File: src/rtl/fifo_arb_pkg.sv
// Shared types and helpers for the FIFO write-port arbiter.
// Optional feature macro used elsewhere in this slice: FIFO_ARB_STATS_EN.
package fifo_arb_pkg;

  typedef enum logic {
    ARB_IDLE  = 1'b0,
    ARB_BURST = 1'b1
  } arb_state_t;

  // Increment an index and wrap it back to 0 at n (n need not be a power of 2).
  function automatic int unsigned wrap_inc(input int unsigned idx, input int unsigned n);
    return (idx + 1 >= n) ? 0 : idx + 1;
  endfunction

endpackage

File: src/rtl/fifo_write_arbiter_if.sv
// Producer-side bus of the FIFO write arbiter: requests, beats, full flag and
// the arbiter's grant/write outputs. beat_cnt exists only with FIFO_ARB_STATS_EN.
interface fifo_write_arbiter_if #(
  parameter int NUM_REQ    = 4,
  parameter int DATA_WIDTH = 8,
  parameter int CNT_WIDTH  = 16
);
  logic [NUM_REQ-1:0]            req;
  logic [NUM_REQ*DATA_WIDTH-1:0] req_data;
  logic                          full;
  logic [NUM_REQ-1:0]            gnt;
  logic                          w_en;
  logic [DATA_WIDTH-1:0]         din;
  logic                          locked;
`ifdef FIFO_ARB_STATS_EN
  logic [NUM_REQ*CNT_WIDTH-1:0]  beat_cnt;

  modport master (output req, req_data, full, input gnt, w_en, din, locked, beat_cnt);
  modport slave  (input req, req_data, full, output gnt, w_en, din, locked, beat_cnt);
`else
  modport master (output req, req_data, full, input gnt, w_en, din, locked);
  modport slave  (input req, req_data, full, output gnt, w_en, din, locked);
`endif
endinterface

File: src/rtl/rr_priority_pick.sv
// Rotating-priority encoder: first asserted request scanning from rr_ptr
// upward, wrapping modulo N.
module rr_priority_pick #(
  parameter int N  = 4,
  parameter int PW = 2
) (
  input  logic [N-1:0]  req,
  input  logic [PW-1:0] rr_ptr,
  output logic [N-1:0]  win_oh,
  output logic [PW-1:0] win_idx,
  output logic          any
);

  logic [PW-1:0] scan_idx;
  int            scan_pos;

  // Walk the requesters starting at rr_ptr; the first hit wins.
  always_comb begin
    win_oh   = '0;
    win_idx  = '0;
    any      = 1'b0;
    scan_pos = 0;
    scan_idx = '0;
    for (int k = 0; k < N; k++) begin
      scan_pos = int'(rr_ptr) + k;
      if (scan_pos >= N) scan_pos = scan_pos - N;
      scan_idx = PW'(scan_pos);
      if (!any && req[scan_idx]) begin
        any              = 1'b1;
        win_oh[scan_idx] = 1'b1;
        win_idx          = scan_idx;
      end
    end
  end

endmodule

File: src/rtl/fifo_write_arbiter.sv
// Round-robin arbiter for the FIFO write port with bounded burst locking.
// Optional per-requester accepted-beat counters: define FIFO_ARB_STATS_EN.
module fifo_write_arbiter
  import fifo_arb_pkg::*;
#(
  parameter int NUM_REQ    = 4,
  parameter int DATA_WIDTH = 8,
  parameter int MAX_BURST  = 4,
  parameter int CNT_WIDTH  = 16
) (
  input logic                 wclk,
  input logic                 wrst_n,
  fifo_write_arbiter_if.slave bus
);

  localparam int PW = (NUM_REQ > 1) ? $clog2(NUM_REQ) : 1;
  localparam int BW = $clog2(MAX_BURST + 1);

  arb_state_t    st, st_n;
  logic [PW-1:0] rr_ptr, rr_ptr_n;
  logic [PW-1:0] owner, owner_n;
  logic [BW-1:0] beat, beat_n;

  logic [NUM_REQ-1:0] pick_oh;
  logic [PW-1:0]      pick_idx;
  logic               pick_any;
  logic [NUM_REQ-1:0] gnt_c;
  logic [DATA_WIDTH-1:0] din_c;

  rr_priority_pick #(
    .N  (NUM_REQ),
    .PW (PW)
  ) u_pick (
    .req     (bus.req),
    .rr_ptr  (rr_ptr),
    .win_oh  (pick_oh),
    .win_idx (pick_idx),
    .any     (pick_any)
  );

  // State register; reset abandons any burst in progress.
  always_ff @(posedge wclk) begin
    if (!wrst_n) begin
      st     <= ARB_IDLE;
      rr_ptr <= '0;
      owner  <= '0;
      beat   <= '0;
    end else begin
      st     <= st_n;
      rr_ptr <= rr_ptr_n;
      owner  <= owner_n;
      beat   <= beat_n;
    end
  end

  // Next-state: pick a new owner in IDLE, count or release the burst in BURST.
  always_comb begin
    st_n     = st;
    rr_ptr_n = rr_ptr;
    owner_n  = owner;
    beat_n   = beat;
    case (st)
      ARB_IDLE: begin
        if (pick_any && !bus.full) begin
          if (MAX_BURST == 1) begin
            rr_ptr_n = PW'(wrap_inc(32'(pick_idx), NUM_REQ));
          end else begin
            st_n    = ARB_BURST;
            owner_n = pick_idx;
            beat_n  = BW'(1);
          end
        end
      end
      ARB_BURST: begin
        // A dropped request costs one bubble and ends the burst; full only stalls it.
        if (!bus.req[owner] || (!bus.full && beat == BW'(MAX_BURST - 1))) begin
          st_n     = ARB_IDLE;
          rr_ptr_n = PW'(wrap_inc(32'(owner), NUM_REQ));
          beat_n   = '0;
        end else if (!bus.full) begin
          beat_n = beat + BW'(1);
        end
      end
      default: st_n = ARB_IDLE;
    endcase
  end

  // Outputs: zero-latency grant and data mux, forced quiet during reset.
  always_comb begin
    gnt_c = '0;
    din_c = '0;
    if (wrst_n) begin
      case (st)
        ARB_IDLE:  if (pick_any && !bus.full) gnt_c = pick_oh;
        ARB_BURST: if (bus.req[owner] && !bus.full) gnt_c[owner] = 1'b1;
        default:   gnt_c = '0;
      endcase
    end
    for (int i = 0; i < NUM_REQ; i++) begin
      if (gnt_c[i]) din_c = din_c | bus.req_data[i*DATA_WIDTH +: DATA_WIDTH];
    end
  end

  assign bus.gnt    = gnt_c;
  assign bus.w_en   = |gnt_c;
  assign bus.din    = din_c;
  assign bus.locked = wrst_n && (st == ARB_BURST);

`ifdef FIFO_ARB_STATS_EN
  logic [CNT_WIDTH-1:0] cnt_q [NUM_REQ];

  for (genvar g = 0; g < NUM_REQ; g++) begin : g_stats
    // Saturating count of beats accepted from requester g.
    always_ff @(posedge wclk) begin
      if (!wrst_n) begin
        cnt_q[g] <= '0;
      end else if (gnt_c[g] && (cnt_q[g] != '1)) begin
        cnt_q[g] <= cnt_q[g] + CNT_WIDTH'(1);
      end
    end
    assign bus.beat_cnt[g*CNT_WIDTH +: CNT_WIDTH] = cnt_q[g];
  end
`endif

endmodule

File: src/flat_wrapper.sv
// flat-port wrapper written by rule: the top's interface ports become plain ports
module fifo_write_arbiter_flat import fifo_arb_pkg::*;
#(
  parameter int NUM_REQ    = 4,
  parameter int DATA_WIDTH = 8,
  parameter int MAX_BURST  = 4,
  parameter int CNT_WIDTH  = 16
)
  (wclk, wrst_n, bus_req, bus_req_data, bus_full, bus_gnt, bus_w_en, bus_din, bus_locked);
  fifo_write_arbiter_if #(.NUM_REQ(NUM_REQ), .DATA_WIDTH(DATA_WIDTH), .CNT_WIDTH(CNT_WIDTH)) bus_i ();
  input logic wclk;
  input logic wrst_n;
  input wire logic [$bits(bus_i.req)-1:0] bus_req;
  input wire logic [$bits(bus_i.req_data)-1:0] bus_req_data;
  input wire logic [$bits(bus_i.full)-1:0] bus_full;
  output wire logic [$bits(bus_i.gnt)-1:0] bus_gnt;
  output wire logic [$bits(bus_i.w_en)-1:0] bus_w_en;
  output wire logic [$bits(bus_i.din)-1:0] bus_din;
  output wire logic [$bits(bus_i.locked)-1:0] bus_locked;
  assign bus_i.req = bus_req;
  assign bus_i.req_data = bus_req_data;
  assign bus_i.full = bus_full;
  assign bus_gnt = bus_i.gnt;
  assign bus_w_en = bus_i.w_en;
  assign bus_din = bus_i.din;
  assign bus_locked = bus_i.locked;
  fifo_write_arbiter #(.NUM_REQ(NUM_REQ), .DATA_WIDTH(DATA_WIDTH), .MAX_BURST(MAX_BURST), .CNT_WIDTH(CNT_WIDTH)) u_core (.wclk(wclk), .wrst_n(wrst_n), .bus(bus_i));
endmodule
File: config.mk
export PLATFORM = asap7
export DESIGN_NAME = fifo_write_arbiter_flat
export DESIGN_NICKNAME = d
export VERILOG_FILES = /design/src/rtl/fifo_arb_pkg.sv /design/src/rtl/fifo_write_arbiter_if.sv /design/src/rtl/rr_priority_pick.sv /design/src/rtl/fifo_write_arbiter.sv /design/src/flat_wrapper.sv
export SDC_FILE = /design/constraint.sdc
export NUM_CORES = 1
export LEC_CHECK = 0
export ABC_AREA = 1
export ABC_CLOCK_PERIOD_IN_PS = 830
export BUFFER_PORTS_ARGS = -buffer_cell BUFx2_ASAP7_75t_R
export CELL_PAD_IN_SITES_DETAIL_PLACEMENT = 0
export CELL_PAD_IN_SITES_GLOBAL_PLACEMENT = 1
export CORE_ASPECT_RATIO = 1.75
export CORE_MARGIN = 3
export CORE_UTILIZATION = 43
export CORNER = WC
export CTS_BUF_LIST = BUFx4_ASAP7_75t_R
export DETAILED_ROUTE_END_ITERATION = 10
export PLACE_DENSITY_LB_ADDON = 0.1
export SYNTH_ARGS = -nofsm -noshare
export SYNTH_HDL_FRONTEND = slang
export SYNTH_HIERARCHICAL = 1
export SYNTH_MINIMUM_KEEP_SIZE = 0
export SYNTH_SLANG_ARGS = --single-unit
export TNS_END_PERCENT = 50
File: constraint.sdc
# times in ps, capacitances in fF
create_clock -name wclk -period 830 [get_ports wclk]
set_clock_uncertainty 10 [all_clocks]
set_input_delay 41.5 -clock wclk [delete_from_list [all_inputs] [get_ports wclk]]
set_output_delay 41.5 -clock wclk [all_outputs]
set_load 5 [all_outputs]
## Word-level counts from Yosys, hierarchy flattened

Index checks and enable logic that the tools add are counted.

| cells by class | value |
|---|---|
| add/sub/neg operators | 9 |
| reduce and logical (&&, ||, !) cells | 22 |
| bitwise gates (word level) | 7 |
| multiplexer cells | 52 |
| equal/unequal tests | 3 |
| magnitude comparators | 15 |

Operators by type and width:

| cell | count |
|---|---|
| 2-to-1 mux 8 bit | 4 |
| 2-to-1 mux 4 bit | 7 |
| OR 8 bit | 3 |
| 2-to-1 mux 2 bit | 9 |
| 2-to-1 mux 1 bit | 16 |
| less-than comparator 2 x 3 -> 1 bit (second input constant) | 5 |
| >= comparator 3 bit (second input constant) | 4 |
| logical AND 1 bit | 12 |
| OR 4 bit | 3 |
| binary-select mux 1 bit (select 2 bit) | 5 |
| demux 1 bit (select 2 bit) | 5 |
| >= comparator 2 x 1 -> 1 bit (second input constant) | 5 |
| 2-to-1 mux 3 bit | 3 |
| one-hot mux 4 bit (2 select lines) | 1 |
| subtractor 2 x 1 -> 2 bit (second input constant) | 4 |
| adder 2 x 1 -> 3 bit (second input constant) | 2 |
| adder 2 x 2 -> 3 bit (second input constant) | 2 |
| one-hot mux 3 bit (2 select lines) | 1 |
| AND reduction 2 bit | 3 |
| zero test 1 bit | 5 |
| OR reduction 4 bit | 1 |
| adder 3 x 1 -> 3 bit (second input constant) | 1 |
| equality test 3 x 2 -> 1 bit (second input constant) | 1 |
| >= comparator 2 x 3 -> 1 bit (second input constant) | 1 |
| 5 further kinds | 5 |

| storage, ports and cells | value |
|---|---|
| register bits after elaboration | 8 |
| logic and storage cells | 112 |

## Logic depth before layout (Yosys ltp)

Gate-level depths: netlist of the first run.

| depth | value |
|---|---|
| depth in word-level cells | 25 |
| depth in mapped cells | 15 |

## Modules after synthesis

The synthesis of the first run kept the hierarchy.

By module, submodules not included:

| module | area each (µm²) | cells each | seq. area each (µm²) | times used |
|---|---|---|---|---|
| fifo_write_arbiter | 19.916 | 177 | 2.333 | 1 |
| rr_priority_pick | 8.835 | 81 | 0.000 | 1 |

## Least setup slack after synthesis of the first run

OpenSTA, ideal clock, no wires.

| timing path | value |
|---|---|
| kind | register to output |
| from | reg u_core.rr_ptr[0] |
| to | out bus_w_en |
| arrival | 616.0 ps |
| path buffers | 2 |
| stages on the path, launching flop included | 14 |
| setup slack | 162.5 ps |
| cells stage by stage | DFFHQNx1 INVx1 BUFx12f XOR2x1 OAI21x1 AOI21x1 NAND2x1 NAND2x1 AND3x1 AND2x2 AOI21x1 BUFx6f OR2x6 NAND3x2 |

| on the way | value |
|---|---|
| word-level cells in the longest chain between the ends | 19 |
| elaborated cells between the ends (all ways) | 65 |

RTL lines:

| what | line | RTL |
|---|---|---|
| from (decl) | fifo_write_arbiter.sv:20 | `logic [PW-1:0] rr_ptr, rr_ptr_n;` |
| from (signal assigned) | fifo_write_arbiter.sv:50 | `rr_ptr <= rr_ptr_n;` |
| branches (longest 13 deep; another with adder 2 x 1 -> 3 bit) | - |  |
| 2-to-1 mux 1 bit (*) | rr_priority_pick.sv:28 | `if (!any && req[scan_idx]) begin` |
| net u_core.pick_any | fifo_write_arbiter.sv:26 | `logic pick_any;` |
| logical AND 1 bit (*) | fifo_write_arbiter.sv:94 | `ARB_IDLE: if (pick_any && !bus.full) gnt_c = pick_oh;` |
| 2-to-1 mux 4 bit (*) | fifo_write_arbiter.sv:94 |  |
| one-hot mux 4 bit (2 select lines) (*) | fifo_write_arbiter.sv:93 | `case (st)` |
| 2-to-1 mux 4 bit (*) | fifo_write_arbiter.sv:92 | `if (wrst_n) begin` |
| OR reduction 4 bit (*) | fifo_write_arbiter.sv:105 | `assign bus.w_en = \|gnt_c;` |
| to (decl) | flat_wrapper.sv:17 | `output wire logic [$bits(bus_i.w_en)-1:0] bus_w_en;` |

Mark *: on every way through the listed nets, which the timed path passes. The select of a mux whose other input is x is not followed.

## Worst setup path after layout of the first run

| timing path | value |
|---|---|
| from | reg u_core.rr_ptr[0] |
| to | out bus_din[5] |

| on the way | value |
|---|---|
| word-level cells in the longest chain between the ends | 25 |
| elaborated cells between the ends (all ways) | 71 |

RTL lines:

| what | line | RTL |
|---|---|---|
| branches (longest 13 deep; another with adder 2 x 1 -> 3 bit) | - |  |
| 2-to-1 mux 1 bit (*) | rr_priority_pick.sv:28 |  |
| net u_core.pick_any | fifo_write_arbiter.sv:26 |  |
| logical AND 1 bit (*) | fifo_write_arbiter.sv:94 |  |
| 2-to-1 mux 4 bit (*) | fifo_write_arbiter.sv:94 |  |
| one-hot mux 4 bit (2 select lines) (*) | fifo_write_arbiter.sv:93 |  |
| 2-to-1 mux 4 bit (*) | fifo_write_arbiter.sv:92 |  |
| 2-to-1 mux 8 bit | fifo_write_arbiter.sv:100 | `if (gnt_c[i]) din_c = din_c \| bus.req_data[i*DATA_WIDTH +: DATA_WIDTH];` |
| OR 8 bit | fifo_write_arbiter.sv:100 |  |
| 2-to-1 mux 8 bit | fifo_write_arbiter.sv:100 |  |
| OR 8 bit | fifo_write_arbiter.sv:100 |  |
| 2-to-1 mux 8 bit | fifo_write_arbiter.sv:100 |  |
| OR 8 bit | fifo_write_arbiter.sv:100 |  |
| 2-to-1 mux 8 bit (*) | fifo_write_arbiter.sv:100 |  |
| to (decl) | flat_wrapper.sv:18 | `output wire logic [$bits(bus_i.din)-1:0] bus_din;` |

Marked as above.

==> results of run 1 <==
[layer usage]
metal  wire, um  global-route usage  vias to the layer above
M1            -                   -                      912
M2          228              0.0722                     1080
M3          353              0.0925                       74
M4           51              0.0122                       33
M5           47              0.0161                        0
M6            0                   0                        0
M7            0                   0                        -
[where the power goes]
group	switching (uW)	internal [uW]	leakage [uW]
combinational	32.5	19.7	0.358
sequential	1.79	10.8	0.0217
clock	2.82	5.05	0.00495
total	37.1	35.5	0.385
[what timing repair did]
| action | CTS | global route |
|---|---|---|
| endpoints found under the setup margin | 10 | 9 |
| endpoints found under the hold margin | 0 | 0 |
| gates resized for setup | 0 | 3 |
| setup buffers | 4 | 0 |
| hold buffers | 0 | 0 |
[area by class of cell]
class                           instances  area [sq um]  area share
Multi-Input combinational cell        184          22.0       0.641
Timing Repair Buffer                   64          4.97       0.145
Inverter                               53          2.43      0.0709
Sequential cell                         8          2.33      0.0679
Tap cell                               78          2.27      0.0662
Clock buffer                            3         0.306     0.00891
[worst max-delay path, stage by stage, from the launching register on]
cell and delay (ps):
DFFHQNx1 89, INVx2 37, BUFx3 53, NOR2x1 35
NOR2x1 22, NAND2x1 24, AOI21x1 34, NAND2x1 28
NAND2x1 25, AND3x1 65, AND2x2 47, AOI21x1 13
BUFx2 64, NOR3x1 38, NOR2x2 27, NAND2x2 18
BUFx2 44
[cells by family after synthesis]
| logic type | synth area share |
|---|---|
| flip-flops | 0.0811 |
| AO/OA/AOI/OAI | 0.164 |
| AND/OR/NAND/NOR | 0.590 |
| XOR/XNOR | 0.0117 |
| buffers and inverters | 0.153 |
[state kept, by name, indices dropped and copies added (netlist names)]
register	cells
u_core/beat	3
u_core/owner	2
u_core/rr_ptr	2
u_core/st	1
[worst paths after layout]
path	start	endpoint	slack, ps	cells past startpoint
setup / recovery	u_core/rr_ptr[0]	bus_din[5]	42	16
hold / removal	wrst_n	u_core/st	11	2
setup reg to reg	u_core/rr_ptr[0]	u_core/beat[1]	253	15
hold reg to reg	u_core/beat[2]	u_core/beat[2]	85	2
[cell usage in the layout, fill, tap and decap left out]
cell / netlist / final
INVx3: 0 / 1
AOI22x1: 2 / 2
OR2x6: 2 / 2
INVx2: 5 / 6
OR3x1: 1 / 1
AO21x1: 4 / 4
BUFx3: 0 / 1
BUFx2: 0 / 59
XOR2x1: 1 / 1
DFFHQNx1: 8 / 8
NOR2x2: 8 / 8
BUFx4: 1 / 3
AND2x2: 8 / 8
AND3x1: 6 / 6
INVx1: 48 / 46
AO21x2: 1 / 1
NOR2x1: 34 / 34
BUFx6f: 7 / 4
NOR3x1: 32 / 32
XNOR2x2: 1 / 1
NAND2x2: 8 / 8
AND2x4: 2 / 2
AOI21x1: 15 / 15
OA21x2: 7 / 7
AND4x1: 1 / 1
NAND3x1: 13 / 13
OAI21x1: 13 / 13
NAND2x1: 24 / 24
NAND3x2: 1 / 1
[stage by stage]
stage	power (uW)	worst slack (ps)	utilization	hold slack, ps
after floorplan	57.6	163	-	35.4
after global placement	64.1	63.6	0.516	81.1
after detailed placement	64.1	58.5	0.516	81.6
after CTS	73.7	2.64	0.529	10.3
after global routing	76.5	7.74	0.530	10.6
final	73.0	42.0	0.530	11.3
==> impl_metrics.csv, run 1 <==
group,metric,value,unit
sta,fin_crit,788,ps
sta,period_share,0.949,
detailed_routing,drt-total-wl,680,um
global_route,gr-usage-all-layers,0.0402,
sta,slew_violations,0,
power,power_density,2130,nW/um^2
finish,fin_nets,353,
clocking,root_buffer,"BUFx4",
finish,final_layout_size_suffix_gt1_frac,0.359,
placement,dpl.cell_count,383,
synth,ys_warn_count,34,
sta,setup_violations,0,
floorplanning,die-area,205,sq um
synth,synth.most_common_cell,"INVx1",
clocking,cts_tree,"done",
detailed_routing,vias,2099,
synth,syn_nets,297,
sta,tightest_slew,200,ps
detailed_routing,dr.first_iter.drc_count,23,
floorplanning,die_y,16.8,um
clocking,cts_buffers,3,
power,leakage,0.385,uW
detailed_routing,postRouteAntennaNets,0,
synth,yosysTopAreaCellShare,0.178,
sta,finalSetupTns,0,ps
global_route,grt_remaining_overflow,0,
worst_setup_path,cp.required,779,ps
worst_setup_path,cp_max_fo,10,
placement,dpl.hpwl,620,um
synth,ys_seq_area_frac,0.0811,
clocking,path_clk_slew,19,ps
sta,hold_viol_final,0,
worst_setup_path,worst-setup-path-type,"reg2out",
sta,fmax,1270,MHz
placement,io_buffers,52,
floorplanning,core-area,64.8,sq um
synth,yosys.area.top_type,"NOR3x1",
synth,synth.distinct_cells,30,
synth,ys_top_cells_by_count,"INVx1, NOR2x1, NOR3x1",
floorplanning,die_w,12.2,um
global_route,grt_max_degree,32,
detailed_routing,post-route-drc-count,0,
clocking,clock-sinks,8,
worst_setup_path,arrival,737,ps
synth,synth_cells,258,
clocking,htreeDepth,1,
synth,syn_avg_cell_area,0.111,sq um
finish,layoutNonFillerInstCount,390,
synth,yosys-top-cells-area,"NOR3x1, NOR2x1, DFFHQNx1",
sta,grt_setup_unrepaired,"false",
global_route,grt_pass1_wl,1.07,mm
synth,syn-cell-area,28.8,sq um
clocking,clk_latency,65,ps
clocking,cts_max_path_buffers,2,
detailed_routing,wl_per_cell,1.74,um
detailed_routing,via_per_inst,5.38,
synth,async_flop_share,0,
finish,syn2layout_area_growth,19.5,%
global_route,grt_pass1_vias,2092,
synth,synthFlopType,"DFFHQNx1",
finish,fillCellCount,413,
finish,fin_area,34.4,sq um
finish,diodes,0,
sta,relSlewSlack,0.374,
run_status,run_status,"finished clean",
worst_hold_path,min_path_type,"in2reg",
worst_setup_path,critPathLaunchType,"flop",
placement,gp_congestion,0.561,
floorplanning,io_pins,53,
run,maxCapViolations,0,
floorplanning,rows,39,
detailed_routing,dr.pass1.iters,2,
power,peakVddDrop,0.498,mV
worst_setup_path,end_kind,"primary output",
placement,place_area,33.4,sq um
synth,ys_ff_latch,8,
floorplanning,start_util,0.444,
No activity file was read; power rests on OpenSTA's default activity.
==> inputs of run 2 (changes only) <==
--- a/config.mk
+++ b/config.mk
@@ -6,7 +6,7 @@
 export NUM_CORES = 1
 export LEC_CHECK = 0
 export ABC_AREA = 1
-export ABC_CLOCK_PERIOD_IN_PS = 830
+export ABC_CLOCK_PERIOD_IN_PS = 800
 export BUFFER_PORTS_ARGS = -buffer_cell BUFx2_ASAP7_75t_R
 export CELL_PAD_IN_SITES_DETAIL_PLACEMENT = 0
 export CELL_PAD_IN_SITES_GLOBAL_PLACEMENT = 1
==> constraint.sdc (replaced) <==
# times in ps, capacitances in fF
create_clock -name wclk -period 800 [get_ports wclk]
set_clock_uncertainty 10 [all_clocks]
set_input_delay 40 -clock wclk [delete_from_list [all_inputs] [get_ports wclk]]
set_output_delay 40 -clock wclk [all_outputs]
set_load 5 [all_outputs]
==> impl_metrics.csv, run 2 (synthesized netlist as in run 1, its figures left out) <==
group,metric,value,unit
floorplanning,start_util,0.444,
worst_setup_path,rrSetupSlack,226,ps
worst_setup_path,end_kind,"primary output",
finish,mostFrequentLayoutCells,"BUFx2, INVx1, NOR2x1",
sta,grt_setup_unrepaired,"false",
detailed_routing,via_per_inst,5.32,
detailed_routing,post-route-drc-count,0,
placement,io_buffers,52,
sta,tightest_slew,205,ps
global_route,gr-usage-all-layers,0.0404,
global_route,grt_remaining_overflow,0,
worst_setup_path,crit_slowest_cell,"DFFHQNx1",
clocking,clock-sinks,8,
clocking,cts_tree,"done",
worst_setup_path,cp_max_fo,18,
finish,fillCellCount,389,
global_route,grt_pass1_vias,2100,
worst_setup_path,reg2reg_depth,14,
floorplanning,die_y,16.8,um
run,maxCapViolations,0,
detailed_routing,wl_per_cell,1.73,um
detailed_routing,postRouteAntennaNets,0,
power,power_density,2200,nW/um^2
sta,fmax,1300,MHz
detailed_routing,topRoutingLayerUsed,"M5",
floorplanning,io_pins,53,
worst_setup_path,rr_startpoint,"u_core/rr_ptr[0]",
worst_hold_path,hold_depth,2,
detailed_routing,m4_length,49,um
floorplanning,core-area,64.8,sq um
clocking,cts_max_path_buffers,2,
sta,finalSetupTns,0,ps
placement,dpl.hpwl,609,um
sta,hold_viol_final,0,
worst_setup_path,path_cells,"INVx2 -> BUFx6f -> XNOR2x2 -> OAI21x1 -> AOI21x1 -> NAND2x1 -> NAND2x1 -> AND3x1 -> AND2x2 -> AOI21x1 -> BUFx3 -> NOR3x1 -> NOR2x2 -> NAND2x2 -> BUFx2",
finish,fin_nets,353,
floorplanning,die_w,12.2,um
clocking,root_buffer,"BUFx4",
clocking,hold_buffers,0,
worst_setup_path,r2r_end,"u_core/beat[1]",
run_status,run_status,"finished clean",
global_route,grt_pass1_wl,1.06,mm
worst_setup_path,cp.required,750,ps
sta,period_share,0.959,
detailed_routing,route.m3.wl,340,um
power,leakage,0.386,uW
detailed_routing,dr.first_iter.drc_count,48,
finish,diodes,0,
placement,gp_congestion,0.554,
sta,relSlewSlack,0.360,
worst_setup_path,arrival,717,ps
clocking,path_clk_slew,19,ps
sta,setup_violations,0,
worst_setup_path,critPathLaunchType,"flop",
finish,top_register,"u_core/beat",
finish,syn2layout_area_growth,19.5,%
detailed_routing,wl_m2,225,um
worst_hold_path,min_path_type,"in2reg",
global_route,grt_max_degree,32,
worst_setup_path,slowest_delay,91,ps
finish,layout_commonest_cell,"BUFx2",
power,peakVddDrop,0.634,mV
finish,final_layout_size_suffix_gt1_frac,0.356,
finish,final_util,0.530,
worst_hold_path,hp-start,"wrst_n",
detailed_routing,drt-total-wl,673,um
finish,largest_reg_flops,3,
clocking,htreeDepth,1,
sta,fin_crit,767,ps
clocking,cts_buffers,3,
worst_hold_path,holdPathEnd,"u_core/st",
clocking,clk_latency,65,ps
floorplanning,rows,39,
floorplanning,die-area,205,sq um
worst_setup_path,worst-setup-path-type,"reg2out",
sta,holdWs,8.85,ps
detailed_routing,dr.pass1.iters,2,
sta,slew_violations,0,
detailed_routing,vias,2074,
finish,reg_top3,"u_core/beat: 3 flops, u_core/owner: 2 flops, u_core/rr_ptr: 2 flops",
==> run 2: cell count changes in the layout (fill, tap and decap cells not counted) <==
cell	delta
BUFx2	-2
INVx1	+1
BUFx3	+2
INVx2	-1
==> run 2: layout make-up <==
class                           count  area [sq um]  area share
Inverter                           53          2.42      0.0704
Tap cell                           78          2.27      0.0662
Sequential cell                     8          2.33      0.0679
Multi-Input combinational cell    184          22.0       0.641
Clock buffer                        3         0.306     0.00891
Timing Repair Buffer               64          5.00       0.146
==> run 2: what timing repair did <==
item	4_1_cts	5_1_grt
setup endpoints to repair	12	9
setup buffers	5	0
gates resized for setup	1	2
==> run 2: report_power, final <==
group	total, uW	leakage (uW)	internal [uW]	switching (uW)
clock	8.22	0.00495	5.24	2.98
sequential	13.0	0.0217	11.2	1.82
combinational	54.3	0.360	20.4	33.6
==> run 2: routing by layer <==
| layer | up-vias | GRT usage |
|---|---|---|
| M7 | - | 0 |
| M6 | 0 | 0 |
| M5 | 0 | 0.0214 |
| M4 | 39 | 0.0132 |
| M3 | 68 | 0.0887 |
| M2 | 1055 | 0.0719 |
| M1 | 912 | - |
==> run 2: worst max-delay path: cells and delay by family (launching register included) <==
| family | cells | cell delay, ps |
|---|---|---|
| flip-flops | 1 | 91 |
| buffers and inverters | 4 | 176 |
| AND/OR/NAND/NOR | 7 | 240 |
| XOR/XNOR | 1 | 55 |
| AO/OA/AOI/OAI | 3 | 81 |
==> run 2: how the worst max path moves through the flow <==
stage                           startpoint         end  slack (ps)  depth (start not counted)
after global placement    u_core/rr_ptr[0]  bus_din[0]          46                         14
after detailed placement  u_core/rr_ptr[0]  bus_din[0]          40                         14
after global routing      u_core/rr_ptr[0]  bus_din[0]           3                         15
after floorplan           u_core/rr_ptr[0]    bus_w_en         134                         13
after CTS                 u_core/rr_ptr[0]  bus_din[0]           5                         15
final                     u_core/rr_ptr[0]  bus_din[5]          33                         15
==> run 2: stage by stage <==
| step | total power (uW) | cell area, sq um | worst slack (ps) | std cells |
|---|---|---|---|---|
| floorplan | 59.8 | 28.8 | 134 | 258 |
| global placement | 66.2 | 33.4 | 46.4 | 382 |
| detailed placement | 66.2 | 33.4 | 39.8 | 382 |
| CTS | 76.2 | 34.3 | 4.65 | 390 |
| global route | 79.3 | 34.4 | 2.53 | 390 |
| finish | 75.6 | 34.4 | 32.6 | 390 |
==> inputs of run 3 (changes only) <==
--- a/config.mk
+++ b/config.mk
@@ -5,14 +5,13 @@
 export SDC_FILE = /design/constraint.sdc
 export NUM_CORES = 1
 export LEC_CHECK = 0
-export ABC_AREA = 1
 export ABC_CLOCK_PERIOD_IN_PS = 800
 export BUFFER_PORTS_ARGS = -buffer_cell BUFx2_ASAP7_75t_R
 export CELL_PAD_IN_SITES_DETAIL_PLACEMENT = 0
 export CELL_PAD_IN_SITES_GLOBAL_PLACEMENT = 1
 export CORE_ASPECT_RATIO = 1.75
 export CORE_MARGIN = 3
-export CORE_UTILIZATION = 43
+export CORE_UTILIZATION = 37
 export CORNER = WC
 export CTS_BUF_LIST = BUFx4_ASAP7_75t_R
 export DETAILED_ROUTE_END_ITERATION = 10
==> impl_metrics.csv, run 3 <==
group,metric,value,unit
detailed_routing,postRouteAntennaNets,0,
synth,syn-cell-area,15.3,sq um
finish,fillCellCount,235,
finish,final_util,0.491,
placement,pre_cts_ws,246,ps
synth,ys_ff_latch,8,
synth,ys_warn_count,34,
detailed_routing,drt-total-wl,521,um
clocking,ctsResizeCount,0,
global_route,grt_remaining_overflow,0,
finish,largest_reg_flops,3,
finish,multi_input_area,10.1,sq um
clocking,cts_buffers,3,
floorplanning,io_pins,53,
worst_setup_path,cp_max_fo,10,
clocking,cts_tree,"done",
detailed_routing,vias,1415,
floorplanning,start_util,0.392,
sta,finalSetupTns,0,ps
global_route,grt-busiest-layer,"M3",
clocking,clk_latency,66,ps
placement,dpl.cell_count,221,
worst_setup_path,arrival,582,ps
finish,top_register,"u_core/beat",
power,power_density,2010,nW/um^2
finish,mostFrequentLayoutCells,"BUFx2, OA21x2, INVx1",
global_route,gr-usage-all-layers,0.0391,
synth,ys_seq_area_frac,0.153,
sta,fin_crit,632,ps
sta,setup_violations,0,
sta,fmax,1580,MHz
worst_setup_path,worst-setup-path-type,"reg2out",
global_route,use_m2,0.0675,
finish,final_layout_size_suffix_gt1_frac,0.695,
global_route,grt_max_degree,16,
global_route,grt_pass1_wl,775,um
sta,finalWorstSetupSlack,168,ps
finish,fin_nets,205,
synth,synthFlopType,"DFFHQNx1",
synth,synthXorXnorAreaFrac,0.0105,
floorplanning,die_w,10.9,um
clocking,cts_setup_buffers,0,
finish,reg_top3,"u_core/beat: 3 flops, u_core/owner: 2 flops, u_core/rr_ptr: 2 flops",
floorplanning,die_y,14.5,um
synth,yosysTopAreaCellShare,0.153,
detailed_routing,wl_per_cell,2.33,um
synth,yosys-top-cells-area,"DFFHQNx1, AO222x2, OA21x2",
finish,layoutNonFillerInstCount,224,
floorplanning,die-area,157,sq um
worst_setup_path,cp.required,750,ps
detailed_routing,via_per_inst,6.32,
worst_hold_path,min_path_type,"in2reg",
worst_setup_path,end_kind,"primary output",
floorplanning,core-area,38.9,sq um
floorplanning,rows,30,
power,peakVddDrop,1.04,mV
synth,async_flop_share,0,
sta,period_share,0.789,
clocking,root_buffer,"BUFx4",
finish,layout_commonest_cell,"BUFx2",
placement,io_buffers,52,
synth,ys_top_cells_by_count,"OA21x2, INVx1, OA211x2",
placement,dpl.hpwl,450,um
detailed_routing,dr.pass1.iters,3,
synth,synth_comb_area_leader,"compound AO/OA/AOI/OAI gates",
run,maxCapViolations,0,
global_route,gr-usage-m4,0.0236,
synth,synth_cells,126,
synth,syn_avg_cell_area,0.121,sq um
synth,yosys.area.top_type,"DFFHQNx1",
detailed_routing,dr.first_iter.drc_count,52,
detailed_routing,post-route-drc-count,0,
sta,hold_viol_final,0,
synth,synth_fa_ha_area_frac,0,
sta,grt_setup_unrepaired,"false",
finish,diodes,0,
clocking,clock-sinks,8,
clocking,cts_max_path_buffers,2,
synth,synth.distinct_cells,35,
sta,relSlewSlack,0.453,
synth,syn_nets,165,
placement,gp_congestion,0.486,
worst_setup_path,critPathLaunchType,"flop",
global_route,use_m3,0.0719,
clocking,path_clk_slew,20,ps
sta,holdWs,25.8,ps
sta,slew_violations,0,
run_status,run_status,"finished clean",
synth,synth_compound_area_frac,0.477,
power,leakage,0.245,uW
clocking,hold_buffers,0,
clocking,htreeDepth,1,
sta,tightest_slew,175,ps
finish,syn2layout_area_growth,25.3,%
synth,synth_simple_gate_area_frac,0.175,
synth,synth.most_common_cell,"OA21x2",
global_route,grt_pass1_vias,1371,
finish,regArea,2.33,sq um
-- run 3: changes by cell type in the layout (fill, tap and decap cells not counted), sizes merged, moves of 14 or more --
| cell | previous run | this run |
|---|---|---|
| NOR2 | 42 | 1 |
| NOR3 | 32 | 0 |
| NAND3 | 14 | 0 |
| NAND2 | 32 | 2 |
| INV | 53 | 15 |
-- run 3: final cells by class --
cell class | instances | share of cell area
clock buffers | 3 | 0.0160
inverters | 15 | 0.0435
multi-input cells | 86 | 0.529
flip-flops and latches | 8 | 0.122
well taps | 60 | 0.0915
repair buffers | 52 | 0.198
-- run 3: per-layer routing --
metal  wire length [um]  share of wire
M2                  177           0.34
M3                  225           0.43
M4                   61           0.12
M5                   57           0.11
M6                    0              0
M7                    0              0
-- run 3: per-stage QoR --
step	total power (uW)	cell area, sq um
final	38.3	19.1
after global routing	39.8	19.1
after CTS	38.6	19.1
after detailed placement	30.3	18.8
after global placement	30.1	18.8
after floorplan	27.0	15.3
-- run 3: path summary, 6_finish.rpt --
path / start / endpoint / slack (ps) / cells after the start
max: u_core/rr_ptr[1] / bus_din[0] / 168 / 8
min: wrst_n / u_core/st / 26 / 2
max reg2reg: u_core/rr_ptr[1] / u_core/owner[0] / 405 / 6
min reg2reg: u_core/beat[2] / u_core/beat[2] / 108 / 2
-- run 3: kinds of logic (layout without fill, tap and decap cells) --
group	count (synthesis)	count (layout)
compound gates	58	58
xor+xnor	1	1
buf+inv	32	70
flops	8	8
simple gates	27	27
-- run 3: report_power, final --
| group | switching [uW] | leakage (uW) | total (uW) | internal (uW) |
|---|---|---|---|---|
| Combinational | 9.07 | 0.218 | 18.6 | 9.30 |
| Clock | 3.15 | 0.00495 | 8.40 | 5.24 |
| Sequential | 1.03 | 0.0216 | 11.4 | 10.3 |
-- run 3: worst max-delay path, cell delays in order (launching register included) --
cell	delay, ps
DFFHQNx1	85
INVx1	91
OAI21x1	36
OA211x2	62
AND4x2	30
OA21x2	53
AO222x2	71
AO21x2	40
BUFx2	42
